**config.mk**
```make
export PLATFORM = asap7
export DESIGN_NAME = sum_sequencer
export DESIGN_NICKNAME = d
export VERILOG_FILES = /design/src/rtl/sum_seq_pkg.sv /design/src/rtl/bin2bcd_serial.sv /design/src/rtl/sum_sequencer.sv
export SDC_FILE = /design/constraint.sdc
export NUM_CORES = 1
export LEC_CHECK = 0
export ABC_AREA = 1
export BUFFER_PORTS_ARGS = -buffer_cell BUFx2_ASAP7_75t_R
export CAP_MARGIN = 20
export CORE_MARGIN = 1
export CORE_UTILIZATION = 25
export CORNER = TC
export DETAILED_ROUTE_END_ITERATION = 8
export HOLD_SLACK_MARGIN = 10.0
export PLACE_DENSITY = 0.54
export SLEW_MARGIN = 20
export SYNTH_ARGS = -nofsm -noshare
export SYNTH_HDL_FRONTEND = slang
export SYNTH_SLANG_ARGS = --single-unit
```
**constraint.sdc**
```tcl
# times in ps, capacitances in fF
create_clock -name Clock -period 350 [get_ports Clock]
set_input_delay 35 -clock Clock [delete_from_list [all_inputs] [get_ports Clock]]
set_output_delay 35 -clock Clock [all_outputs]
set_load 0.5 [all_outputs]
```
**src/rtl/sum_seq_pkg.sv**
```systemverilog
// Shared widths, state encoding and the double-dabble digit adjust used by
// the sum sequencer and its serial binary-to-BCD converter.
package sum_seq_pkg;

    localparam int OPERAND_W   = 10;
    localparam int SUM_W       = 11;
    localparam int BCD_DIGITS  = 4;
    localparam int CONV_ITER   = 11;
    localparam int MAX_OPERAND = 999;
    localparam int BCD_W       = 4 * BCD_DIGITS;

    typedef enum logic [1:0] {
        IDLE = 2'd0,
        LOAD = 2'd1,
        CONV = 2'd2,
        SHOW = 2'd3
    } state_t;

    function automatic logic [3:0] dabble_adj(input logic [3:0] nib);
        return (nib >= 4'd5) ? nib + 4'd3 : nib;
    endfunction

endpackage

```
**src/rtl/bin2bcd_serial.sv**
```systemverilog
// Serial double-dabble converter: one adjust-and-shift per cycle after start.
// bcd_o carries the value being committed this cycle, so it is final while done is high.
module bin2bcd_serial
    import sum_seq_pkg::*;
(
    input  logic             clk,
    input  logic             srst,
    input  logic             abort,
    input  logic             start,
    input  logic [SUM_W-1:0] bin_i,
    output logic             done,
    output logic [BCD_W-1:0] bcd_o
);

    logic [SUM_W-1:0]       bin_q, bin_d;
    logic [BCD_W-1:0]       bcd_q, bcd_d;
    logic [3:0]             iter_q, iter_d;
    logic                   run_q, run_d;
    logic [BCD_W-1:0]       bcd_adj;
    logic [BCD_W+SUM_W-1:0] shifted;

    for (genvar gi = 0; gi < BCD_DIGITS; gi++) begin : g_adj
        assign bcd_adj[gi*4 +: 4] = dabble_adj(bcd_q[gi*4 +: 4]);
    end

    assign shifted = {bcd_adj, bin_q} << 1;
    assign bcd_o   = shifted[BCD_W+SUM_W-1:SUM_W];
    assign done    = run_q && (iter_q == 4'(CONV_ITER - 1));

    always_comb begin
        bin_d  = bin_q;
        bcd_d  = bcd_q;
        iter_d = iter_q;
        run_d  = run_q;
        if (abort) begin
            run_d  = 1'b0;
            iter_d = '0;
        end else if (start) begin
            bin_d  = bin_i;
            bcd_d  = '0;
            iter_d = '0;
            run_d  = 1'b1;
        end else if (run_q) begin
            bcd_d = shifted[BCD_W+SUM_W-1:SUM_W];
            bin_d = shifted[SUM_W-1:0];
            if (done) begin
                run_d  = 1'b0;
                iter_d = '0;
            end else begin
                iter_d = iter_q + 4'd1;
            end
        end
    end

    always_ff @(posedge clk) begin
        if (srst) begin
            bin_q  <= '0;
            bcd_q  <= '0;
            iter_q <= '0;
            run_q  <= 1'b0;
        end else begin
            bin_q  <= bin_d;
            bcd_q  <= bcd_d;
            iter_q <= iter_d;
            run_q  <= run_d;
        end
    end

endmodule

```
**src/rtl/sum_sequencer.sv**
```systemverilog
// Adds two keypad operands, converts the sum to BCD serially and multiplexes
// the digits onto a 4-digit display with leading-zero blanking.
module sum_sequencer
    import sum_seq_pkg::*;
#(
    parameter int REFRESH_DIV = 1000
) (
    input  logic                  Clock,
    input  logic                  Reset,
    input  logic                  Sum_ready,
    input  logic [OPERAND_W-1:0]  Num1_value,
    input  logic [OPERAND_W-1:0]  Num2_value,
    input  logic                  Clear_req,
    output logic                  Reader_clr,
    output logic                  Busy,
    output logic                  Result_valid,
    output logic                  Input_err,
    output logic [SUM_W-1:0]      Result_bin,
    output logic [BCD_W-1:0]      Bcd_digits,
    output logic [BCD_DIGITS-1:0] Anode,
    output logic [3:0]            Seg_digit
);

    localparam int RW = $clog2(REFRESH_DIV);

    state_t           state_q, state_d;
    logic             sum_ready_q, sum_ready_d;
    logic             sr_armed_q, sr_armed_d;
    logic             clear_q, clear_d;
    logic             reader_clr_q, reader_clr_d;
    logic             input_err_q, input_err_d;
    logic [SUM_W-1:0] result_bin_q, result_bin_d;
    logic [BCD_W-1:0] bcd_q, bcd_d;
    logic [RW-1:0]    refresh_q, refresh_d;
    logic [1:0]       digit_idx_q, digit_idx_d;

    logic             sr_rise, clr_rise, conv_start, conv_done;
    logic [SUM_W-1:0] sum_now;
    logic [BCD_W-1:0] conv_bcd;
    logic [BCD_DIGITS-1:0] upper_zero;
    logic             blank;

    // A Sum_ready level held through reset must drop before it may start a conversion.
    assign sr_rise  = Sum_ready && !sum_ready_q && sr_armed_q;
    assign clr_rise = Clear_req && !clear_q;
    assign sum_now  = SUM_W'(Num1_value) + SUM_W'(Num2_value);

    bin2bcd_serial u_conv (
        .clk   (Clock),
        .srst  (Reset),
        .abort (Clear_req),
        .start (conv_start),
        .bin_i (sum_now),
        .done  (conv_done),
        .bcd_o (conv_bcd)
    );

    always_ff @(posedge Clock) begin
        if (Reset) state_q <= IDLE;
        else       state_q <= state_d;
    end

    always_comb begin
        state_d = state_q;
        if (Clear_req) begin
            state_d = IDLE;
        end else begin
            case (state_q)
                IDLE:    if (sr_rise) state_d = LOAD;
                LOAD:    state_d = CONV;
                CONV:    if (conv_done) state_d = SHOW;
                default: state_d = state_q;
            endcase
        end
    end

    always_comb begin
        sum_ready_d  = Sum_ready;
        sr_armed_d   = sr_armed_q || !Sum_ready;
        clear_d      = Clear_req;
        reader_clr_d = clr_rise;
        input_err_d  = input_err_q;
        result_bin_d = result_bin_q;
        bcd_d        = bcd_q;
        conv_start   = 1'b0;
        if (Clear_req) begin
            input_err_d  = 1'b0;
            result_bin_d = '0;
            bcd_d        = '0;
        end else if (state_q == LOAD) begin
            result_bin_d = sum_now;
            input_err_d  = (Num1_value > OPERAND_W'(MAX_OPERAND)) ||
                           (Num2_value > OPERAND_W'(MAX_OPERAND));
            bcd_d        = '0;
            conv_start   = 1'b1;
        end else if (state_q == CONV && conv_done) begin
            bcd_d = input_err_q ? '1 : conv_bcd;
        end

        if (refresh_q == RW'(REFRESH_DIV - 1)) begin
            refresh_d   = '0;
            digit_idx_d = digit_idx_q + 2'd1;
        end else begin
            refresh_d   = refresh_q + RW'(1);
            digit_idx_d = digit_idx_q;
        end
    end

    always_ff @(posedge Clock) begin
        if (Reset) begin
            sum_ready_q  <= 1'b0;
            sr_armed_q   <= !Sum_ready;
            clear_q      <= 1'b0;
            reader_clr_q <= 1'b0;
            input_err_q  <= 1'b0;
            result_bin_q <= '0;
            bcd_q        <= '0;
            refresh_q    <= '0;
            digit_idx_q  <= '0;
        end else begin
            sum_ready_q  <= sum_ready_d;
            sr_armed_q   <= sr_armed_d;
            clear_q      <= clear_d;
            reader_clr_q <= reader_clr_d;
            input_err_q  <= input_err_d;
            result_bin_q <= result_bin_d;
            bcd_q        <= bcd_d;
            refresh_q    <= refresh_d;
            digit_idx_q  <= digit_idx_d;
        end
    end

    // upper_zero[gi]: this nibble and every nibble above it are zero.
    for (genvar gi = 0; gi < BCD_DIGITS; gi++) begin : g_blank
        assign upper_zero[gi] = (bcd_q[BCD_W-1:gi*4] == '0);
    end

    assign blank = !input_err_q && (digit_idx_q != 2'd0) && upper_zero[digit_idx_q];

    always_comb begin
        Busy         = (state_q == LOAD) || (state_q == CONV);
        Result_valid = (state_q == SHOW);
        Anode        = '0;
        Seg_digit    = 4'h0;
        if (state_q == SHOW) begin
            Seg_digit = bcd_q[{digit_idx_q, 2'b00} +: 4];
            if (!blank) Anode = BCD_DIGITS'(1) << digit_idx_q;
        end
    end

    assign Reader_clr = reader_clr_q;
    assign Input_err  = input_err_q;
    assign Result_bin = result_bin_q;
    assign Bcd_digits = bcd_q;

endmodule
```
==> results of run 1 <==
[synth_stat cells, types with 3 or more instances]
cell type / number / area, µm²
OAI22x1: 3 / 0.4374
OAI21x1: 17 / 1.983
AND3x1: 19 / 1.662
NAND2x1: 33 / 2.887
NOR2x1: 69 / 6.036
OA211x2: 6 / 0.6998
DFFHQNx1: 78 / 22.74
OR4x1: 3 / 0.3062
OA21x2: 31 / 3.164
XOR2x2: 15 / 2.406
XNOR2x2: 3 / 0.4811
AO21x1: 52 / 4.549
AO22x1: 19 / 2.493
AND2x2: 38 / 3.324
BUFx6f: 3 / 0.4374
BUFx2: 11 / 0.8019
INVx1: 95 / 4.155
AOI21x1: 22 / 2.566
OR3x1: 6 / 0.5249
[where the power goes]
group / internal (W) / switching (W) / total (W)
clock network: 0.0000831 / 0.0000920 / 0.000175
registers: 0.000266 / 0.00000207 / 0.000269
logic: 0.0000262 / 0.0000370 / 0.0000633
[registers in the layout, indices dropped and copies added, names as in the netlist, 2 cells and up]
name,count
u_conv.bin_q,11
u_conv.iter_q,4
Result_bin,11
Bcd_digits,16
state_q,2
u_conv.bcd_q,16
refresh_q,10
digit_idx_q,2
[placed cells by master, fill, tap and decap left out, drive strengths merged, types with 3 or more instances in the layout]
| cell | synthesis | layout |
|---|---|---|
| INV | 101 | 103 |
| DFFHQN | 78 | 78 |
| AND2 | 38 | 38 |
| OAI22 | 3 | 3 |
| OAI21 | 17 | 17 |
| AND3 | 19 | 19 |
| OR3 | 6 | 6 |
| BUF | 15 | 84 |
| XNOR2 | 3 | 3 |
| AO21 | 53 | 53 |
| NAND2 | 34 | 34 |
| AO22 | 19 | 19 |
| AOI21 | 22 | 22 |
| NOR2 | 70 | 70 |
| OA21 | 31 | 31 |
| OR4 | 3 | 3 |
| OA211 | 6 | 6 |
| XOR2 | 15 | 15 |
[worst max-delay path, stage by stage, from the launching register on]
cell      delay [ps]
DFFHQNx1          83
OR4x1             48
NOR2x1            12
OA21x2            22
AO21x1            28
NOR2x1            13
BUFx2             21
[area by class of cell]
type	count	area (µm²)	share of cell area [%]
Tap cell	118	3.441	4.696
Multi-Input combinational cell	351	35.60	48.59
Inverter	101	4.607	6.287
Clock inverter	2	0.1458	0.1990
Clock buffer	14	1.589	2.169
Timing Repair Buffer	70	5.147	7.023
Sequential cell	78	22.74	31.04
[through the flow]
step / util (%) / total power [W] / cell area [µm²] / hold WS (ps) / setup slack, ps
after floorplan: - / 0.0003290 / 64.46 / 38.29 / 99.75
after global placement: 27.95 / 0.0003429 / 71.18 / 50.46 / 67.97
after detailed placement: 27.95 / 0.0003429 / 71.18 / 50.41 / 64.68
after CTS: 28.75 / 0.0005113 / 73.21 / 10.65 / 17.59
after global routing: 28.78 / 0.0005239 / 73.28 / 18.85 / 6.427
final: 28.78 / 0.0005068 / 73.28 / 20.35 / 21.75
[worst max-delay path by stage]
stage	slack [ps]	from	cells past startpoint	to
2_1_floorplan	100	state_q[0]$_SDFFE_PP0P_	6	u_conv.bin_q[4]$_SDFFE_PP0P_
3_3_place_gp	68	state_q[0]$_SDFFE_PP0P_	7	u_conv.bin_q[9]$_SDFFE_PP0P_
3_5_place_dp	65	state_q[0]$_SDFFE_PP0P_	7	u_conv.bin_q[9]$_SDFFE_PP0P_
4_1_cts	18	digit_idx_q[0]$_SDFFE_PP0P_	6	Anode[1]
5_1_grt	6	digit_idx_q[0]$_SDFFE_PP0P_	6	Anode[1]
6_report	22	digit_idx_q[0]$_SDFFE_PP0P_	6	Anode[1]
[metal layers]
| metal | up-vias | share of wire, % | track usage, % |
|---|---|---|---|
| M1 | 1879 | - | - |
| M3 | 139 | 42 | 8.010 |
| M4 | 23 | 7.7 | 1.614 |
| M6 | 0 | 0 | 0 |
| M2 | 2207 | 48 | 11.81 |
| M7 | - | 0 | 0 |
| M5 | 0 | 2.2 | 1.445 |
[cell families after synthesis]
kind of cell | share of synthesized area (%)
buffers and inverters | 9.477
xor gates and xnor gates | 4.479
AOI/OAI and AO/OA | 25.45
adders and majority gates | 0.5202
and+or+nand+nor | 24.79
DFF | 35.29
==> metrics, run 1 <==
P&R area growth vs syn=13.69%; critical path required time=315 ps; CP Max Fanout=7; vias in the first global route=4073; Worst Clk Skew=3.895 ps; Hold Path Depth=3; # Post-CTS Setup Buffers=0; Initial Util=25.31%; Max Clk Rate=3046 MHz; Die W=18.06 µm; P per Cell Area=6916 nW/µm²; setup violators final=0; worst vdd rail ir drop=1.752 mV; P_leak=68.77 nW; DRC viols=0; total CTS buffers=9; hold path endpoint=u_conv.bin_q[8]$_SDFFE_PP0P_; Overflow after GRT=0; Non-Filler Instances=734; Clock Path Buffers=2; Final Hold Fails=0; synthesized flop and latch total=78; largest net degree at the start of global routing=31; Final Slew Violations=0; share of post-route cells with drive strength above 1=31.17%; outcome=finished clean; WL M4=92 µm; Worst setup SP type=flop; FF-to-FF End=u_conv.bcd_q[2]$_SDFFE_PP0P_; DP HPWL=937.8 µm; Setup TNS=0 ps; critical path class=reg -> out; fin crit period=328.3 ps; slew margin rel.=47.91%; clk slew on worst S/H paths=24 ps; fin nets=636; post-synth cell types=36; Vias=4248; M3 WL=501 µm; hold_buf cts=4; global-route wire length before repair=1959 µm; fraction of registers with async set/reset=0%; total global-route track usage=4.638%; R2R Setup Slk=65 ps; FILL cells=1226; Primary FF master, synth=DFFHQNx1; reg2reg start=state_q[0]$_SDFFE_PP0P_; RSZ-0062 raised after global routing=false; die height=18.06 µm; drt first pass iters=3; fin crit share=93.79%; mapped cell area=64.46 µm²; DRT M2 WL=580 µm; Core Footprint=254.6 µm²; Buffers on Ports=62; CP endpoint kind=output pin; detailed-route wire length=1202 µm; DRT antenna net count=0; iteration-0 DRC count of the detailed router=73; worst reg2reg path depth=6; # IOs=63; hold path start=Reset; Warnings, synthesis=1; Root Buffer=BUFx4; Num Clock Sinks=78; WL per Instance=1.638 µm; DP Cell Count=713; hold crit path type=in -> reg; Site Rows=59; Mapped Cells=545; PostCTS Resize Cnt=0; MaxCap Viol Count=0; slew at the pin with the worst max-slew slack=166.7 ps; Seq/Total Area, Yosys=35.29%; CTS tree=built; syn_nets=570; Critical Path AT=293 ps; full die area=326.1 µm²; # diodes=0; htree depth=3; RD Place Congestion=0.5251; later-pin clock latency in the skew report=64 ps; Avg Inst Size Synth=0.1183 µm²; Via density=5.787
No activity file was read; power rests on OpenSTA's default activity.
==> run 2: changes to the inputs <==
ABC_CLOCK_PERIOD_IN_PS = 350   (was default)
CORE_MARGIN = 1.5   (was 1)
==> metrics, run 2 (same netlist as run 1, synthesis figures left out) <==
DRC viols=0 (unchanged); P&R area growth vs syn=13.59% (about the same); P_leak=68.59 nW (-0.25%); Setup TNS=0 ps (unchanged); most frequent cells in the layout=INVx1, DFFHQNx1, BUFx2; RSZ-0062 raised after global routing=false; Site Rows=59 (unchanged); largest net degree at the start of global routing=31 (unchanged); PostCTS Resize Cnt=0 (unchanged); CTS tree=built; hold crit path type=in -> reg; Worst Clk Skew=4.009 ps (+0.1137 ps); Root Buffer=BUFx4; setup violators final=0 (unchanged); total global-route track usage=4.202% (-0.44 points); Gate power share=12.8% (+0.3 points); clock power share=32.8% (-1.7 points); WL per Instance=1.680 µm (+2.6%); total CTS buffers=9 (unchanged); critical path required time=315 ps (about the same); fin nets=637 (+0.16%); CP endpoint kind=output pin; Via density=5.812 (+0.43%); setup ws final=22.65 ps (+0.9031 ps); RD Place Congestion=0.5316 (+1.2%); critical path class=reg -> out; sequential share of power=54.4% (+1.4 points); worst vdd rail ir drop=1.897 mV (+8.3%); switching pwr=0.0001239 W (-5.4%); share of post-route cells with drive strength above 1=31.28% (+0.11 points); slew margin rel.=46.43% (-1.5 points); full die area=363.2 µm² (+11%); CP Max Fanout=7 (unchanged); fin crit share=93.53% (-0.26 points); DRT antenna net count=0 (unchanged); P per Cell Area=6748 nW/µm² (-2.4%); Buffers on Ports=62 (unchanged); slew at the pin with the worst max-slew slack=171.4 ps (+4.734 ps); Overflow after GRT=0 (unchanged); later-pin clock latency in the skew report=63 ps (about the same); outcome=finished clean; hold_ws=21.14 ps (+0.7905 ps); Max Clk Rate=3055 MHz (+0.28%); Worst setup SP type=flop; htree depth=3 (unchanged); # diodes=0 (unchanged); Initial Util=25.23% (-0.085 points); Cell Int Power=0.0003701 W (-1.5%); drt first pass iters=3 (unchanged); MaxCap Viol Count=0 (unchanged); DP HPWL=965.8 µm (+3.0%); Final Slew Violations=0 (unchanged); iteration-0 DRC count of the detailed router=99 (+36%); switching share of total power=25.08% (-0.77 points); Final Hold Fails=0 (unchanged); Vias=4272 (+0.56%); Num Clock Sinks=78 (unchanged); global-route wire length before repair=1993 µm (+1.7%); hold_buf cts=5 (+1); # Post-CTS Setup Buffers=0 (unchanged); detailed-route wire length=1235 µm (+2.7%); clk slew on worst S/H paths=23 ps (about the same); die height=19.06 µm (+5.5%); fin crit period=327.4 ps (-0.9031 ps); post-place setup slack=67.49 ps (+2.814 ps); Die W=19.06 µm (+5.5%); Core Footprint=255.5 µm² (+0.34%); # IOs=63 (unchanged); most common cell after layout, fill and taps aside=INVx1; vias in the first global route=3987 (-2.1%); Clock Path Buffers=2 (unchanged); final core occ=28.66% (-0.12 points); Critical Path AT=292 ps (about the same)
==> run 2: power groups by stage <==
stage	logic, W	clock network [W]	registers [W]
after floorplan	0.0000494	0	0.000280
final	0.0000633	0.000162	0.000269
after detailed placement	0.0000629	0	0.000280
after global placement	0.0000628	0	0.000280
after global routing	0.0000675	0.000175	0.000269
after CTS	0.0000640	0.000167	0.000269
==> run 2: metal layers <==
| metal | part of all wire, % | wire length [µm] | global-route usage, % | vias up |
|---|---|---|---|---|
| M6 | 0 | 0 | 0 | 0 |
| M2 | 50 | 612 | 10.81 | 2231 |
| M1 | - | - | - | 1881 |
| M7 | 0 | 0 | 0 | - |
| M3 | 40 | 497 | 6.847 | 134 |
| M5 | 1.5 | 18 | 0.8353 | 0 |
| M4 | 8.7 | 107 | 2.285 | 26 |
==> run 2: final timing paths <==
path / startpoint / endpoint / slack [ps] / cells after the start
min: Reset / u_conv.bin_q[9]$_SDFFE_PP0P_ / 21 / 3
max: digit_idx_q[0]$_SDFFE_PP0P_ / Anode[1] / 23 / 6
min reg2reg: clear_q$_SDFF_PP0_ / Reader_clr$_SDFF_PP0_ / 49 / 1
max reg2reg: state_q[0]$_SDFFE_PP0P_ / u_conv.bin_q[9]$_SDFFE_PP0P_ / 69 / 7
==> run 2: critical path: stages (launching register included) <==
cell,delay [ps]
DFFHQNx1,83
OR4x1,48
NOR2x1,12
OA21x2,21
AO21x1,28
NOR2x1,13
BUFx2,21
==> run 2: cell type report <==
cell class	instances	area, µm²
clock buffers	16	1.604
fillers	1244	182.3
inverters	101	4.607
multi-input cells	351	35.60
flip-flops and latches	78	22.74
well taps	118	3.441
repair buffers	71	5.220
==> run 2: stage by stage <==
stage          power [W]  std cells  area [µm²]
6_report       0.0004941        735       73.22
2_1_floorplan  0.0003290        545       64.46
4_1_cts        0.0004997        734       73.15
3_5_place_dp   0.0003428        713       71.18
5_1_grt        0.0005111        735       73.22
3_3_place_gp   0.0003427        713       71.18
==> run 3: changes to the inputs <==
SETUP_SLACK_MARGIN = 30.0   (was default)
SYNTH_HIERARCHICAL = 1   (was default)
SYNTH_MINIMUM_KEEP_SIZE = 0   (was default)
==> metrics, run 3 <==
Site Rows=60 (+1.7%); Final Hold Fails=0 (unchanged); slew at the pin with the worst max-slew slack=141.1 ps (-30.30 ps); Post-synth top cells=INVx1, DFFHQNx1, AOI21x1, NAND2x1, NOR2x1; DRT antenna net count=0 (unchanged); worst vdd rail ir drop=2.665 mV (+40%); Clock Path Buffers=2 (unchanged); FF-to-FF End=u_conv/bin_q[10]$_SDFFE_PP0P_; WL per Instance=1.732 µm (+3.1%); later-pin clock latency in the skew report=64 ps (about the same); critical path class=reg -> out; hold crit path type=in -> reg; vias in the first global route=4293 (+7.7%); outcome=finished clean; fin crit share=86.86% (-6.7 points); total global-route track usage=4.177% (-0.025 points); critical path's top delay family=flip-flops; total CTS buffers=9 (unchanged); iteration-0 DRC count of the detailed router=67 (-32%); P&R area growth vs syn=11.69%; clock power share=31.6% (-1.2 points); # IOs=63 (unchanged); DP HPWL=1015 µm (+5.1%); global-route wire length before repair=2089 µm (+4.8%); critical path required time=315 ps (about the same); M3 WL=557 µm (+12%); largest net degree at the start of global routing=32 (+3.2%); RD Place Congestion=0.5272 (-0.83%); CP endpoint kind=output pin; most common cell after layout, fill and taps aside=INVx1; sequential share of power=54.3% (about the same); hold path start=Reset; CTS tree=built; post-synth cell types=34 (-5.6%); DP Cell Count=729 (+2.2%); most frequent cells in the layout=INVx1, DFFHQNx1, BUFx2; Final Slew Violations=0 (unchanged); Seq/Total Area, Yosys=33.17% (-2.1 points); fraction of registers with async set/reset=0% (unchanged); max incr delay on CP=70 ps (-13 ps); switching pwr=0.0001336 W (+7.8%); Gate power share=14.1% (+1.3 points); share of the synthesized area in the top cell type=33.17% (-2.1 points); share of post-route cells with drive strength above 1=31.43% (+0.15 points); cell with the most instances after synthesis=INVx1; hold_ws=14.71 ps (-6.423 ps); DRC viols=0 (unchanged); reg2reg start=state_q[0]$_SDFFE_PP0P_; setup violators final=0 (unchanged); Via density=6.157 (+5.9%); # diodes=0 (unchanged); Synth area leaders=DFFHQNx1, AOI21x1, NAND2x1; setup ws final=46.00 ps (+23.35 ps); Avg Inst Size Synth=0.1214 µm² (+2.6%); Non-Filler Instances=750 (+2.0%); R2R Setup Slk=58 ps (-11 ps); slew margin rel.=55.90% (+9.5 points); CP Max Fanout=5 (-2); Cell Int Power=0.0003611 W (-2.4%); die height=19.56 µm (+2.6%); drt first pass iters=4 (+1); fin crit period=304.0 ps (-23.35 ps); Root Buffer=BUFx4; detailed-route wire length=1299 µm (+5.2%); Warnings, synthesis=33 (+32); Overflow after GRT=0 (unchanged); Buffers on Ports=62 (unchanged); Core Footprint=267.7 µm² (+4.8%); Die W=19.56 µm (+2.6%); leading area contributor after synthesis=DFFHQNx1; critical path depth=5 (-1); RSZ-0062 raised after global routing=false; P_leak=71.19 nW (+3.8%); MaxCap Viol Count=0 (unchanged); Num Clock Sinks=78 (unchanged); Critical Path AT=269 ps (-23 ps); WP buf/inv=2 (+1); htree depth=3 (unchanged); full die area=382.6 µm² (+5.4%); synthesized flop and latch total=78 (unchanged); mapped cell area=68.57 µm² (+6.4%); Primary FF master, synth=DFFHQNx1; Worst setup SP type=flop; DRT M2 WL=617 µm (+0.82%); worst reg2reg path depth=7 (unchanged); worst-path cell chain=INVx1 > NOR2x1 > AO22x1 > OA21x2 > BUFx2; post-place setup slack=53.82 ps (-13.67 ps); Initial Util=25.62% (+0.39 points); clk slew on worst S/H paths=24 ps (about the same); switching share of total power=27.00% (+1.9 points); Mapped Cells=565 (+3.7%); syn_nets=590 (+3.5%); P per Cell Area=6460 nW/µm² (-4.3%); Setup TNS=0 ps (unchanged); Max Clk Rate=3290 MHz (+7.7%); hold path endpoint=state_q[1]$_SDFFE_PP0P_; Crit-path slowest cell=DFFHQNx1; WL M4=106 µm (-0.93%); Hold Path Depth=3 (unchanged); Worst Clk Skew=3.919 ps (-0.09009 ps); fin nets=651 (+2.2%); Vias=4618 (+8.1%)
run 3: changes by cell type after synthesis, sizes merged, moves of 12 or more:
cell / previous run / this run
AND2: 38 / 13
OR3: 6 / 24
AND3: 19 / 5
AOI21: 22 / 64
AO21: 53 / 20
OA211: 6 / 18
NOR2: 70 / 44
NAND2: 34 / 49
run 3: area by class of cell:
type	instances	area, µm²
Clock inverter	3	0.2187
Clock buffer	12	1.268
Multi-Input combinational cell	363	38.78
Inverter	99	4.432
Sequential cell	78	22.74
Tap cell	120	3.499
Fill cell	1221	191.1
Timing Repair Buffer	75	5.642
run 3: worst max-delay path by stage:
stage | start | end | slack [ps]
finish | digit_idx_q[1]$_SDFFE_PP0P_ | Seg_digit[3] | 46
global route | digit_idx_q[1]$_SDFFE_PP0P_ | Seg_digit[0] | 34
CTS | digit_idx_q[1]$_SDFFE_PP0P_ | Seg_digit[3] | 42
detailed placement | Num1_value[0] | u_conv/bin_q[6]$_SDFFE_PP0P_ | 54
global placement | u_conv/iter_q[0]$_SDFFE_PP0P_ | state_q[0]$_SDFFE_PP0P_ | 54
floorplan | u_conv/iter_q[0]$_SDFFE_PP0P_ | Bcd_digits[10]$_SDFFE_PP0P_ | 52
run 3: layer usage:
metal	share of wire [%]	GRT usage [%]
M3	43	7.372
M5	1.5	0.8235
M7	0	0
M6	0	0
M4	8.2	2.065
M2	47	10.30
run 3: worst min-delay path: stages:
cell and delay, ps:
BUFx2 18, NOR2x1 20, OA21x2 21
run 3: power by group through the flow:
stage | Clock [W] | Sequential (W) | Combinational (W)
6_report | 0.000156 | 0.000269 | 0.0000697
5_1_grt | 0.000169 | 0.000269 | 0.0000744
4_1_cts | 0.000160 | 0.000269 | 0.0000706
3_5_place_dp | 0 | 0.000280 | 0.0000697
3_3_place_gp | 0 | 0.000280 | 0.0000697
2_1_floorplan | 0 | 0.000280 | 0.0000567
run 3: through the flow:
step / power (W) / util, % / cell area, µm²
floorplan: 0.0003362 / - / 68.57
global placement: 0.0003496 / 27.88 / 74.64
detailed placement: 0.0003496 / 27.88 / 74.64
CTS: 0.0004994 / 28.58 / 76.52
global route: 0.0005126 / 28.61 / 76.59
finish: 0.0004948 / 28.61 / 76.59
run 3: cell families after synthesis:
group	count (synthesis)	share of synthesized area (%)
xor+xnor	24	5.613
compound gates	170	27.66
buf+inv	124	10.27
fa+ha+maj	1	0.2977
flops	78	33.17
simple gates	168	22.99
run 3: timing repair:
item | in CTS | in global routing
setup buffers | 1 | 0
endpoints found under the hold margin | 4 | 1
endpoints found under the setup margin | 6 | 0
resized for setup | 1 | 0
hold buffers | 4 | 1
